File: config.mk
export PLATFORM = asap7
export DESIGN_NAME = data_memory_arbiter_flat
export DESIGN_NICKNAME = d
export VERILOG_FILES = /design/src/rtl/data_memory_arbiter_if.sv /design/src/rtl/data_memory_arbiter.sv /design/src/flat_wrapper.sv
export SDC_FILE = /design/constraint.sdc
export NUM_CORES = 1
export LEC_CHECK = 0
export ABC_AREA = 1
export BUFFER_PORTS_ARGS = -buffer_cell BUFx2_ASAP7_75t_R
export CAP_MARGIN = 20
export CORE_MARGIN = 1.5
export CORE_UTILIZATION = 46
export CORNER = TC
export CTS_CLUSTER_DIAMETER = 10
export DETAILED_ROUTE_END_ITERATION = 7
export PLACE_DENSITY = 0.79
export SLEW_MARGIN = 20
export SYNTH_ARGS = -nofsm -noshare
export SYNTH_HDL_FRONTEND = slang
export SYNTH_SLANG_ARGS = --single-unit
export TNS_END_PERCENT = 100
File: constraint.sdc
# times in ps, capacitances in fF
create_clock -name clk -period 265 [get_ports clk]
set_input_delay 39.75 -clock clk [delete_from_list [all_inputs] [get_ports clk]]
set_output_delay 39.75 -clock clk [all_outputs]
set_load 0.5 [all_outputs]
File: src/rtl/data_memory_arbiter_if.sv
// Requester-side bundle of the data memory arbiter: two request/ack ports with address, data and read-back.
interface data_memory_arbiter_if #(
    parameter int unsigned WORDSIZE   = 64,
    parameter int unsigned ADDR_WIDTH = 5
);
    logic                  req0;
    logic                  req1;
    logic                  we0;
    logic                  we1;
    logic [ADDR_WIDTH-1:0] addr0;
    logic [ADDR_WIDTH-1:0] addr1;
    logic [WORDSIZE-1:0]   wdata0;
    logic [WORDSIZE-1:0]   wdata1;
    logic                  ack0;
    logic                  ack1;
    logic [WORDSIZE-1:0]   rdata0;
    logic [WORDSIZE-1:0]   rdata1;

    modport master (
        output req0, req1, we0, we1, addr0, addr1, wdata0, wdata1,
        input  ack0, ack1, rdata0, rdata1
    );

    modport slave (
        input  req0, req1, we0, we1, addr0, addr1, wdata0, wdata1,
        output ack0, ack1, rdata0, rdata1
    );
endinterface

File: src/rtl/data_memory_arbiter.sv
// Two-requester arbiter for the single-port data memory, one access per three cycles.
// Define DMEM_ARB_FIXED_PRIORITY_EN to make port 0 win every tie (default: round-robin).
module data_memory_arbiter #(
    parameter int unsigned WORDSIZE   = 64,
    parameter int unsigned ADDR_WIDTH = 5,
    parameter int unsigned CNT_WIDTH  = 16
) (
    input  logic                  clk,
    input  logic                  rst_n,
    data_memory_arbiter_if.slave  bus,
    output logic [ADDR_WIDTH-1:0] mem_addr_o,
    output logic [WORDSIZE-1:0]   mem_wdata_o,
    output logic                  mem_we_o,
    output logic                  mem_re_o,
    input  logic [WORDSIZE-1:0]   mem_rdata_i,
    output logic [CNT_WIDTH-1:0]  gcnt0_o,
    output logic [CNT_WIDTH-1:0]  gcnt1_o
);
    typedef enum logic [1:0] {IDLE, ACCESS, DONE} state_e;

    state_e                state_q, state_d;
    logic                  gid_q, gid_d;
    logic                  last_grant_q, last_grant_d;
    logic                  ack0_q, ack0_d, ack1_q, ack1_d;
    logic [WORDSIZE-1:0]   rdata0_q, rdata0_d, rdata1_q, rdata1_d;
    logic [CNT_WIDTH-1:0]  gcnt0_q, gcnt0_d, gcnt1_q, gcnt1_d;
    logic [ADDR_WIDTH-1:0] mem_addr_q, mem_addr_d;
    logic [WORDSIZE-1:0]   mem_wdata_q, mem_wdata_d;
    logic                  mem_we_q, mem_we_d, mem_re_q, mem_re_d;

    // Next-state and output logic; memory pins are loaded on entry to ACCESS and cleared on exit.
    always_comb begin
        state_d      = state_q;
        gid_d        = gid_q;
        last_grant_d = last_grant_q;
        ack0_d       = 1'b0;
        ack1_d       = 1'b0;
        rdata0_d     = rdata0_q;
        rdata1_d     = rdata1_q;
        gcnt0_d      = gcnt0_q;
        gcnt1_d      = gcnt1_q;
        mem_addr_d   = '0;
        mem_wdata_d  = '0;
        mem_we_d     = 1'b0;
        mem_re_d     = 1'b0;

        case (state_q)
            IDLE: begin
                if (bus.req0 || bus.req1) begin
`ifdef DMEM_ARB_FIXED_PRIORITY_EN
                    gid_d = ~bus.req0;
`else
                    gid_d = (bus.req0 && bus.req1) ? ~last_grant_q : bus.req1;
`endif
                    state_d     = ACCESS;
                    mem_addr_d  = gid_d ? bus.addr1  : bus.addr0;
                    mem_wdata_d = gid_d ? bus.wdata1 : bus.wdata0;
                    mem_we_d    = gid_d ? bus.we1    : bus.we0;
                    mem_re_d    = ~mem_we_d;
                end
            end
            ACCESS: begin
                state_d      = DONE;
                last_grant_d = gid_q;
                if (mem_re_q) begin
                    if (gid_q) rdata1_d = mem_rdata_i;
                    else       rdata0_d = mem_rdata_i;
                end
                ack0_d = ~gid_q;
                ack1_d = gid_q;
            end
            DONE: begin
                state_d = IDLE;
                if (!gid_q && !(&gcnt0_q)) gcnt0_d = gcnt0_q + CNT_WIDTH'(1);
                if ( gid_q && !(&gcnt1_q)) gcnt1_d = gcnt1_q + CNT_WIDTH'(1);
            end
            default: state_d = IDLE;
        endcase
    end

    always_ff @(posedge clk) begin
        if (!rst_n) begin
            state_q      <= IDLE;
            gid_q        <= 1'b0;
            last_grant_q <= 1'b1;
            ack0_q       <= 1'b0;
            ack1_q       <= 1'b0;
            rdata0_q     <= '0;
            rdata1_q     <= '0;
            gcnt0_q      <= '0;
            gcnt1_q      <= '0;
            mem_addr_q   <= '0;
            mem_wdata_q  <= '0;
            mem_we_q     <= 1'b0;
            mem_re_q     <= 1'b0;
        end else begin
            state_q      <= state_d;
            gid_q        <= gid_d;
            last_grant_q <= last_grant_d;
            ack0_q       <= ack0_d;
            ack1_q       <= ack1_d;
            rdata0_q     <= rdata0_d;
            rdata1_q     <= rdata1_d;
            gcnt0_q      <= gcnt0_d;
            gcnt1_q      <= gcnt1_d;
            mem_addr_q   <= mem_addr_d;
            mem_wdata_q  <= mem_wdata_d;
            mem_we_q     <= mem_we_d;
            mem_re_q     <= mem_re_d;
        end
    end

    // Strobes are gated by reset so an access cut short by reset never reaches the memory.
    assign mem_we_o    = mem_we_q & rst_n;
    assign mem_re_o    = mem_re_q & rst_n;
    assign mem_addr_o  = mem_addr_q;
    assign mem_wdata_o = mem_wdata_q;
    assign bus.ack0    = ack0_q;
    assign bus.ack1    = ack1_q;
    assign bus.rdata0  = rdata0_q;
    assign bus.rdata1  = rdata1_q;
    assign gcnt0_o     = gcnt0_q;
    assign gcnt1_o     = gcnt1_q;
endmodule
File: src/flat_wrapper.sv
// flat-port wrapper written by rule: the top's interface ports become plain ports
module data_memory_arbiter_flat 
#(
    parameter int unsigned WORDSIZE   = 64,
    parameter int unsigned ADDR_WIDTH = 5,
    parameter int unsigned CNT_WIDTH  = 16
)
  (clk, rst_n, mem_addr_o, mem_wdata_o, mem_we_o, mem_re_o, mem_rdata_i, gcnt0_o, gcnt1_o, bus_req0, bus_req1, bus_we0, bus_we1, bus_addr0, bus_addr1, bus_wdata0, bus_wdata1, bus_ack0, bus_ack1, bus_rdata0, bus_rdata1);
  data_memory_arbiter_if #(.WORDSIZE(WORDSIZE), .ADDR_WIDTH(ADDR_WIDTH)) bus_i ();
  input  logic clk;
  input  logic rst_n;
  output logic [ADDR_WIDTH-1:0] mem_addr_o;
  output logic [WORDSIZE-1:0] mem_wdata_o;
  output logic mem_we_o;
  output logic mem_re_o;
  input  logic [WORDSIZE-1:0] mem_rdata_i;
  output logic [CNT_WIDTH-1:0] gcnt0_o;
  output logic [CNT_WIDTH-1:0] gcnt1_o;
  input wire logic [$bits(bus_i.req0)-1:0] bus_req0;
  input wire logic [$bits(bus_i.req1)-1:0] bus_req1;
  input wire logic [$bits(bus_i.we0)-1:0] bus_we0;
  input wire logic [$bits(bus_i.we1)-1:0] bus_we1;
  input wire logic [$bits(bus_i.addr0)-1:0] bus_addr0;
  input wire logic [$bits(bus_i.addr1)-1:0] bus_addr1;
  input wire logic [$bits(bus_i.wdata0)-1:0] bus_wdata0;
  input wire logic [$bits(bus_i.wdata1)-1:0] bus_wdata1;
  output wire logic [$bits(bus_i.ack0)-1:0] bus_ack0;
  output wire logic [$bits(bus_i.ack1)-1:0] bus_ack1;
  output wire logic [$bits(bus_i.rdata0)-1:0] bus_rdata0;
  output wire logic [$bits(bus_i.rdata1)-1:0] bus_rdata1;
  assign bus_i.req0 = bus_req0;
  assign bus_i.req1 = bus_req1;
  assign bus_i.we0 = bus_we0;
  assign bus_i.we1 = bus_we1;
  assign bus_i.addr0 = bus_addr0;
  assign bus_i.addr1 = bus_addr1;
  assign bus_i.wdata0 = bus_wdata0;
  assign bus_i.wdata1 = bus_wdata1;
  assign bus_ack0 = bus_i.ack0;
  assign bus_ack1 = bus_i.ack1;
  assign bus_rdata0 = bus_i.rdata0;
  assign bus_rdata1 = bus_i.rdata1;
  data_memory_arbiter #(.WORDSIZE(WORDSIZE), .ADDR_WIDTH(ADDR_WIDTH), .CNT_WIDTH(CNT_WIDTH)) u_core (.clk(clk), .rst_n(rst_n), .bus(bus_i), .mem_addr_o(mem_addr_o), .mem_wdata_o(mem_wdata_o), .mem_we_o(mem_we_o), .mem_re_o(mem_re_o), .mem_rdata_i(mem_rdata_i), .gcnt0_o(gcnt0_o), .gcnt1_o(gcnt1_o));
endmodule
==> results of run 1 <==
==> kinds of logic after synthesis <==
family,Yosys count,share of synthesized area
compound gates,331,0.2490
xor+xnor,5,0.005474
buf+inv,317,0.1105
flops,237,0.4717
simple gates,261,0.1633
==> state kept, by name (all words and copies together) (netlist names) <==
register	flops
u_core.bus.ack0	1
u_core.bus.ack1	1
u_core.bus.rdata0	64
u_core.bus.rdata1	64
u_core.gcnt0_o	16
u_core.gcnt1_o	16
u_core.gid_q	1
u_core.last_grant_q	1
u_core.mem_addr_o	5
u_core.mem_re_q	1
u_core.mem_wdata_o	64
u_core.mem_we_q	1
u_core.state_q	2
==> layer usage <==
metal	wire length, um	GRT usage	vias to the layer above	share of wire
M5	281	0.03315	4	0.055
M7	0	0	-	0
M1	-	-	5431	-
M4	820	0.07588	299	0.16
M3	2426	0.2510	1358	0.47
M2	1584	0.2406	7401	0.31
M6	0	0	0	0
==> worst max-delay path, stage by stage, from the launching register on <==
cell and delay (ps):
DFFHQNx1 58, INVx2 17, OR3x1 42, NOR2x2 21, BUFx6f 31, OA21x2 29
OA21x2 22, BUFx2 20
==> layout make-up <==
class                   count  share of cell area
multi-input cells         597              0.2749
clock inverters             1           0.0004579
clock buffers              48             0.03055
repair buffers            933              0.3169
well taps                 130             0.01701
inverters                 248             0.05004
flip-flops and latches    237              0.3101
==> placed cells by master, fill, tap and decap left out, types with 5 or more instances in the layout <==
master / Yosys / routed
AND2x2: 13 / 13
AND3x1: 8 / 8
AOI21x1: 33 / 33
BUFx12f: 0 / 5
BUFx2: 66 / 887
BUFx3: 1 / 37
BUFx4f: 0 / 7
BUFx6f: 2 / 12
BUFx8: 0 / 26
DFFHQNx1: 237 / 237
INVx1: 239 / 228
INVx2: 8 / 19
NAND2x1: 171 / 170
NAND3x1: 5 / 5
NOR2x1: 49 / 49
NOR2x2: 5 / 5
OA211x2: 132 / 132
OA21x2: 140 / 140
OAI21x1: 20 / 20
XOR2x2: 5 / 5
==> power groups by stage <==
stage          combinational (W)  clock [W]  sequential (W)
5_1_grt                 0.000421   0.000886         0.00114
4_1_cts                 0.000364   0.000846         0.00114
6_report                0.000408   0.000850         0.00114
3_5_place_dp            0.000272          0         0.00117
3_3_place_gp            0.000269          0         0.00117
2_1_floorplan           0.000156          0         0.00117
==> worst max path at each step <==
stage / from / endpoint / cells after the start
CTS: u_core.gcnt0_o[10] / gcnt0_o[10] / 2
global placement: u_core.gcnt0_o[8] / u_core.gcnt0_o[6] / 8
global route: u_core.state_q[1] / u_core.mem_addr_o[4] / 7
finish: u_core.state_q[1] / u_core.mem_addr_o[4] / 7
detailed placement: u_core.gcnt0_o[8] / u_core.gcnt0_o[6] / 8
floorplan: u_core.gcnt0_o[8] / u_core.gcnt0_o[10] / 7
==> through the flow <==
stage / setup slack [ps] / total power [W] / utilization / std cells / hold WS (ps)
after floorplan: 4.580 / 0.001325 / - / 1151 / 50.59
after global placement: 3.387 / 0.001439 / 0.5835 / 1699 / 57.40
after detailed placement: 1.530 / 0.001442 / 0.5835 / 1699 / 58.68
after CTS: 0.5015 / 0.002346 / 0.6877 / 2099 / -26.58
after global routing: -3.009 / 0.002445 / 0.7127 / 2194 / 0.3356
final: 1.324 / 0.002398 / 0.7127 / 2194 / 7.078
==> what timing repair did <==
| action | in CTS | in global routing |
|---|---|---|
| setup buffers | 0 | 8 |
| endpoints found under the hold margin | 199 | 71 |
| setup endpoints to repair | 2 | 93 |
| pin swaps | 0 | 1 |
| resized for setup | 2 | 17 |
| hold buffers | 351 | 87 |
==> metrics.yaml, run 1 <==
floorplan:
  die_y_um: 20.85
  coreArea_um2: 312.7
  initial_core_util: 0.4684
  dieArea_um2: 434.5
  die_x_um: 20.85
  num_rows: 65
  boundaryPins: 441
run_status:
  status: "finished clean"
route:
  post_drt_via_cell_ratio: 6.606
  dr.first_iter.drc_count: 188
  drc_errors: 0
  first_pass_iters: 4
  wl_per_cell_um: 2.330
  vias: 14490
  routed_wl_um: 5112
  ant_nets: 0
clock_network:
  clkSinkCount: 237
  cts_tree: "built"
  cts_htree_levels: 1
  clockRootBuffer: "BUFx4"
  clockBufferDepth: 3
  clock_latency_ps: 99
  clk_pin_slew_worst_paths_ps: 16
  cts_buffers: 29
power_and_ir_drop:
  p_sw_frac: 0.2376
  vdd_drop_max_mv: 4.157
  p_int_w: 0.001828
  pwr-share-clk: 0.355
  leakagePower_nw: 226.9
  pwr-share-comb: 0.170
  power_frac_seq: 0.475
  p_switching_w: 0.0005696
  powerDensity_nw_per_um2: 10760
yosys:
  synth_flop_cell: "DFFHQNx1"
  yosys_warnings: 1
  syn_area_per_cell_um2: 0.1273
  synth_fp_nets: 1359
  ys_ff_latch: 237
  ys_top_cells_by_area: "DFFHQNx1 (47%), OA211x2 (11%), NAND2x1 (10%)"
  synth_common_cells: "INVx1 (239), DFFHQNx1 (237), NAND2x1 (171)"
  ys_types: 26
  synth_top_cell_area_share: 0.4717
  synth_area_leader_cell: "DFFHQNx1"
  synthMostInstantiatedCell: "INVx1"
  synth_area_um2: 146.5
  synthCells: 1151
  synthArstFlopShare: 0
  ys_seq_area_frac: 0.4717
finish:
  final_area_um2: 222.9
  multi_input_area_um2: 61.28
  regArea_um2: 69.11
  syn_to_final_growth_pct: 52.14
  nFillCells: 1238
  drive_gt1_frac: 0.6303
  finalNetCount: 2254
  antennaDiodeCount: 0
timing:
  setup_tns_ps: 0
  clock_skew_ps: 6.737
  layout_worst_path_cycle_share: 0.9950
  slew_violations: 0
  worst_slew_pin_slew_ps: 167.7
  max_slew_margin: 0.4759
  max_freq_mhz: 3793
  final-setup-viol-count: 0
  hold_violations: 0
  period_minus_slack_ps: 263.7
global_routing:
  grt_max_degree: 150
  grt_use_total: 0.1229
  grt_pass1_wl_um: 6962
  grt_pass1_vias: 13290
  globalRouteOverflowTotal: 0
worst_setup_path:
  cp_max_fo: 27
  r2r_cells: 7
  critical_path_required_ps: 351
  cp_data_arrival_time_ps: 349
  end_kind: "flip-flop"
  r2r_slack_ps: 1
  r2r-end: "u_core.mem_addr_o[4]"
  cp-start-kind: "flip-flop"
  r2r-start: "u_core.state_q[1]"
  worst-setup-path-type: "flip-flop to flip-flop"
place:
  postPlaceCellArea_um2: 182.5
  hpwl_um: 3047
  io_buffers: 440
  gp_congestion: 0.6208
min_path:
  whs_path_depth: 4
  worstHoldStart: "mem_rdata_i[16]"
  hp-class: "primary input to flip-flop"
  hold_end: "u_core.bus.rdata1[16]"
run:
  maxCapViolCount: 0
Power figures use the tool's default switching activity.
==> run 2: changes to the inputs <==
Settings changed: CORE_UTILIZATION 46 to 47, PLACE_DENSITY 0.79 to 0.77.
Clock period 265 ps to 280 ps, I/O delays scaled along.
==> run 2 against run 1 <==
Compared with the run above:
- sequential cell count unchanged
- worst setup slack improved by 8.0 ps
- fmax down 2.6%
- first-iteration DRC count increased by 52%
- worst hold slack better by 1.7 ps
- largest cell class is now sequential cells
- largest power group unchanged
==> metrics.yaml, run 2 (synthesis gave the netlist of run 1 again) <==
clock_network:
  cts_tree: "built"
  clock_latency_ps: 99
  clockBufferDepth: 3
  cts_htree_levels: 1
  clkSinkCount: 237
  clockRootBuffer: "BUFx4"
  clk_pin_slew_worst_paths_ps: 17
  cts_buffers: 29
floorplan:
  num_rows: 64
  die_y_um: 20.66
  boundaryPins: 441
  die_x_um: 20.66
  coreArea_um2: 304.2
  dieArea_um2: 426.6
  initial_core_util: 0.4816
route:
  drc_errors: 0
  wl_per_cell_um: 2.382
  first_pass_iters: 4
  wl_m4_um: 816
  routed_wl_um: 5129
  m3WireLength_um: 2351
  post_drt_via_cell_ratio: 6.601
  wl_m2_um: 1589
  vias: 14210
  dr.first_iter.drc_count: 286
  ant_nets: 0
global_routing:
  grtUsagem4: 0.07498
  use_m2: 0.2522
  top_usage_layer: "M2"
  m3_usage: 0.2469
  grt_use_total: 0.1271
  grt_max_degree: 150
  globalRouteOverflowTotal: 0
  grt_pass1_vias: 13000
  grt_pass1_wl_um: 7057
finish:
  syn_to_final_growth_pct: 49.58
  finalNetCount: 2214
  final_util: 0.7204
  layout_common_cells: "BUFx2 (860), INVx1 (238), DFFHQNx1 (237), NAND2x1 (171), OA21x2 (140)"
  layout_commonest_cell: "BUFx2"
  drive_gt1_frac: 0.6188
  final_area_um2: 219.1
  nFillCells: 1257
  antennaDiodeCount: 0
power_and_ir_drop:
  leakagePower_nw: 220.8
  powerDensity_nw_per_um2: 10440
  vdd_drop_max_mv: 3.698
timing:
  slew_violations: 0
  worst_slew_pin_slew_ps: 155.9
  fin_ws_ps: 9.370
  layout_worst_path_cycle_share: 0.9665
  final-setup-viol-count: 0
  hold_violations: 0
  max_slew_margin: 0.5128
  max_freq_mhz: 3695
  clock_skew_ps: 5.924
  rsz0062_at_grt: "false"
  setup_tns_ps: 0
  period_minus_slack_ps: 270.6
worst_setup_path:
  cp_data_arrival_time_ps: 355
  worstSetupStartpoint: "u_core.state_q[0]"
  cp-start-kind: "flip-flop"
  r2r-end: "u_core.mem_wdata_o[24]"
  r2r_cells: 7
  critPathCapture: "u_core.mem_wdata_o[24]"
  r2r_slack_ps: 9
  worst-setup-path-type: "flip-flop to flip-flop"
  critical_path_required_ps: 365
  end_kind: "flip-flop"
  cp_max_fo: 35
  r2r-start: "u_core.state_q[0]"
place:
  pre_cts_ws_ps: 20.78
  hpwl_um: 3040
  postPlaceCellArea_um2: 181.5
  gp_congestion: 0.6159
  io_buffers: 440
run:
  maxCapViolCount: 0
min_path:
  hp-class: "primary input to flip-flop"
run_status:
  status: "finished clean"
[run 2: power by group]
group | total [W] | internal (W) | switching, W
sequential | 0.00108 | 0.00106 | 0.0000195
clock | 0.000826 | 0.000458 | 0.000368
combinational | 0.000384 | 0.000225 | 0.000158
[run 2: what timing repair did]
action	in CTS	in global routing
gates resized for setup	0	4
hold endpoints to repair	199	62
setup endpoints to repair	0	60
setup buffers	0	4
hold buffers	348	62
[run 2: worst min path at each step]
stage,startpoint,endpoint,cells after the start
3_3_place_gp,u_core.gcnt0_o[15],u_core.gcnt0_o[15],1
3_5_place_dp,u_core.gcnt0_o[15],u_core.gcnt0_o[15],1
5_1_grt,mem_rdata_i[59],u_core.bus.rdata1[59],4
6_report,mem_rdata_i[48],u_core.bus.rdata1[48],4
2_1_floorplan,bus_addr0[0],u_core.mem_addr_o[0],1
4_1_cts,bus_wdata1[61],u_core.mem_wdata_o[61],4
[run 2: routing by layer]
layer | share of wire | up-vias
M6 | 0 | 0
M2 | 0.31 | 7202
M3 | 0.46 | 1350
M5 | 0.072 | 2
M1 | - | 5352
M4 | 0.16 | 305
M7 | 0 | -
[run 2: critical path, stage by stage, from the launching register on]
cell and delay, ps:
DFFHQNx1 55, INVx1 18, OR3x2 44, NOR2x2 20, BUFx8 41, OA21x2 30
OA21x2 22, BUFx2 18
[run 2: cell type report]
| cell class | count | area (um2) | area share |
|---|---|---|---|
| sequential | 237 | 69.11 | 0.3154 |
| timing repair buffer | 893 | 66.94 | 0.3055 |
| multi-input combinational | 597 | 61.25 | 0.2795 |
| inverter | 248 | 11.01 | 0.05023 |
| clock buffer | 49 | 7.028 | 0.03207 |
| tap | 128 | 3.732 | 0.01703 |
| clock inverter | 1 | 0.07290 | 0.0003327 |
[run 2: per-stage QoR]
stage / instances / hold slack (ps) / total power [W]
after global routing: 2153 / 2.245 / 0.002329
after global placement: 1688 / 57.59 / 0.001360
after CTS: 2086 / -7.144 / 0.002238
final: 2153 / 8.796 / 0.002287
after detailed placement: 1688 / 57.98 / 0.001363
after floorplan: 1151 / 52.84 / 0.001254
==> run 3: changes to the inputs <==
Settings changed: CORE_UTILIZATION 47 to 45, PLACE_DENSITY 0.77 to 0.74.
==> run 3 against run 2 <==
Compared with the run above:
- total power increased by 0.12%
- critical path type unchanged
- fmax decreased by 2.9%
- sequential power about the same
- via count decreased by 2.0%
- critical path depth unchanged
- global-route usage decreased by 0.83 points
- clock-buffer cell count increased by 2
==> metrics.yaml, run 3 (synthesis gave the netlist of run 1 again) <==
route:
  ant_nets: 0
  dr.first_iter.drc_count: 232
  post_drt_via_cell_ratio: 6.467
  vias: 13920
  first_pass_iters: 6
  routed_wl_um: 4838
  drc_errors: 0
  wl_per_cell_um: 2.247
timing:
  max_slew_margin: 0.1665
  slew_violations: 0
  clock_skew_ps: 6.453
  layout_worst_path_cycle_share: 0.9954
  period_minus_slack_ps: 278.7
  max_freq_mhz: 3588
  hold_violations: 0
  final-setup-viol-count: 0
  setup_tns_ps: 0
  worst_slew_pin_slew_ps: 266.7
  timing.hold.ws_ps: 8.373
power_and_ir_drop:
  p_int_w: 0.001756
  leakagePower_nw: 219.0
  pwr-share-clk: 0.365
  vdd_drop_max_mv: 4.106
  p_switching_w: 0.0005332
  powerDensity_nw_per_um2: 10470
  power_frac_seq: 0.470
  pwr-share-comb: 0.165
  p_sw_frac: 0.2329
worst_setup_path:
  end_kind: "flip-flop"
  r2r_slack_ps: 1
  cp_data_arrival_time_ps: 364
  worst-setup-path-type: "flip-flop to flip-flop"
  worstPathCellList: "INVx2 -> OR3x1 -> NOR2x2 -> BUFx10 -> OA21x2 -> OA21x2 -> BUFx2"
  cpPeakStageDelay_ps: 61
  cpLargestDelayFamily: "buffers and inverters"
  cp-start-kind: "flip-flop"
  cp_max_fo: 46
  r2r-start: "u_core.state_q[1]"
  worst_path_most_repeated_cell: "OA21x2"
  critical_path_required_ps: 365
  r2r-end: "u_core.mem_wdata_o[62]"
  r2r_cells: 7
  slowest_stage: "DFFHQNx1"
  critPathBufInv: 3
global_routing:
  grt_use_total: 0.1188
  globalRouteOverflowTotal: 0
  grt_pass1_wl_um: 6749
  grt_pass1_vias: 12870
  grt_max_degree: 150
clock_network:
  clkSinkCount: 237
  clockRootBuffer: "BUFx4"
  cts_tree: "built"
  clockBufferDepth: 3
  clock_latency_ps: 100
  clk_pin_slew_worst_paths_ps: 16
  cts_buffers: 29
  cts_htree_levels: 1
run:
  maxCapViolCount: 0
min_path:
  hp-class: "primary input to flip-flop"
  hold_end: "u_core.bus.rdata1[46]"
  worstHoldStart: "mem_rdata_i[46]"
  whs_path_depth: 4
place:
  postPlaceCellArea_um2: 181.1
  dp.cells: 1688
  hpwl_um: 3041
  gp_congestion: 0.6066
  io_buffers: 440
finish:
  final_util: 0.6824
  layout_commonest_cell: "BUFx2"
  syn_to_final_growth_pct: 49.25
  final_cells: 2153
  finalNetCount: 2209
  antennaDiodeCount: 0
  multi_input_area_um2: 61.22
  drive_gt1_frac: 0.6175
  regArea_um2: 69.11
  nFillCells: 1389
  final_area_um2: 218.7
  layout_common_cells: "BUFx2 (865), INVx1 (237), DFFHQNx1 (237), NAND2x1 (171), OA21x2 (140)"
floorplan:
  initial_core_util: 0.4572
  dieArea_um2: 442.8
  coreArea_um2: 320.4
  die_y_um: 21.04
  boundaryPins: 441
  num_rows: 66
  die_x_um: 21.04
run_status:
  status: "finished clean"
run 3: final cells by class:
type / instances / area share
tap: 132 / 0.01760
inverter: 248 / 0.05041
clock buffer: 51 / 0.03341
timing repair buffer: 888 / 0.3025
multi-input combinational: 597 / 0.2800
sequential: 237 / 0.3161
run 3: routing by layer:
metal  global-route usage  wire (um)  vias up
M1                      -          -     5343
M2                 0.2381       1511     7049
M3                 0.2289       2241     1290
M4                0.07928        857      242
M5                0.03820        227        0
M6                      0          0        0
M7                      0          0        -
run 3: power groups by stage:
| stage | clock network (W) | logic [W] | registers [W] |
|---|---|---|---|
| 4_1_cts | 0.000836 | 0.000344 | 0.00108 |
| 3_3_place_gp | 0 | 0.000254 | 0.00111 |
| 2_1_floorplan | 0 | 0.000148 | 0.00111 |
| 5_1_grt | 0.000874 | 0.000389 | 0.00108 |
| 3_5_place_dp | 0 | 0.000256 | 0.00111 |
| 6_report | 0.000836 | 0.000377 | 0.00108 |
run 3: tightest hold or removal path, delay by kind of cell:
kind / cells / cell delay [ps]
buffers and inverters: 3 / 49
AO/OA/AOI/OAI: 1 / 30
run 3: worst max path at each step:
stage	startpoint	end	slack (ps)	cells past startpoint
after floorplan	u_core.gcnt0_o[8]	u_core.gcnt0_o[10]	20	7
after detailed placement	u_core.gcnt1_o[0]	u_core.gcnt1_o[12]	20	8
after CTS	u_core.gcnt1_o[7]	gcnt1_o[7]	6	2
after global placement	u_core.gcnt1_o[1]	u_core.gcnt1_o[12]	25	8
after global routing	u_core.state_q[1]	u_core.mem_wdata_o[62]	-2	7
final	u_core.state_q[1]	u_core.mem_wdata_o[62]	1	7
run 3: what timing repair did:
action / CTS / global route
hold endpoints to repair: 200 / 65
setup buffers: 0 / 0
endpoints found under the setup margin: 0 / 41
hold buffers: 349 / 65
gates resized for setup: 0 / 3
run 3: metrics by stage:
step / setup slack, ps / power, W
after detailed placement: 20.06 / 0.001363
after global routing: -2.129 / 0.002339
after CTS: 6.346 / 0.002256
after global placement: 24.71 / 0.001361
final: 1.300 / 0.002290
after floorplan: 19.58 / 0.001254
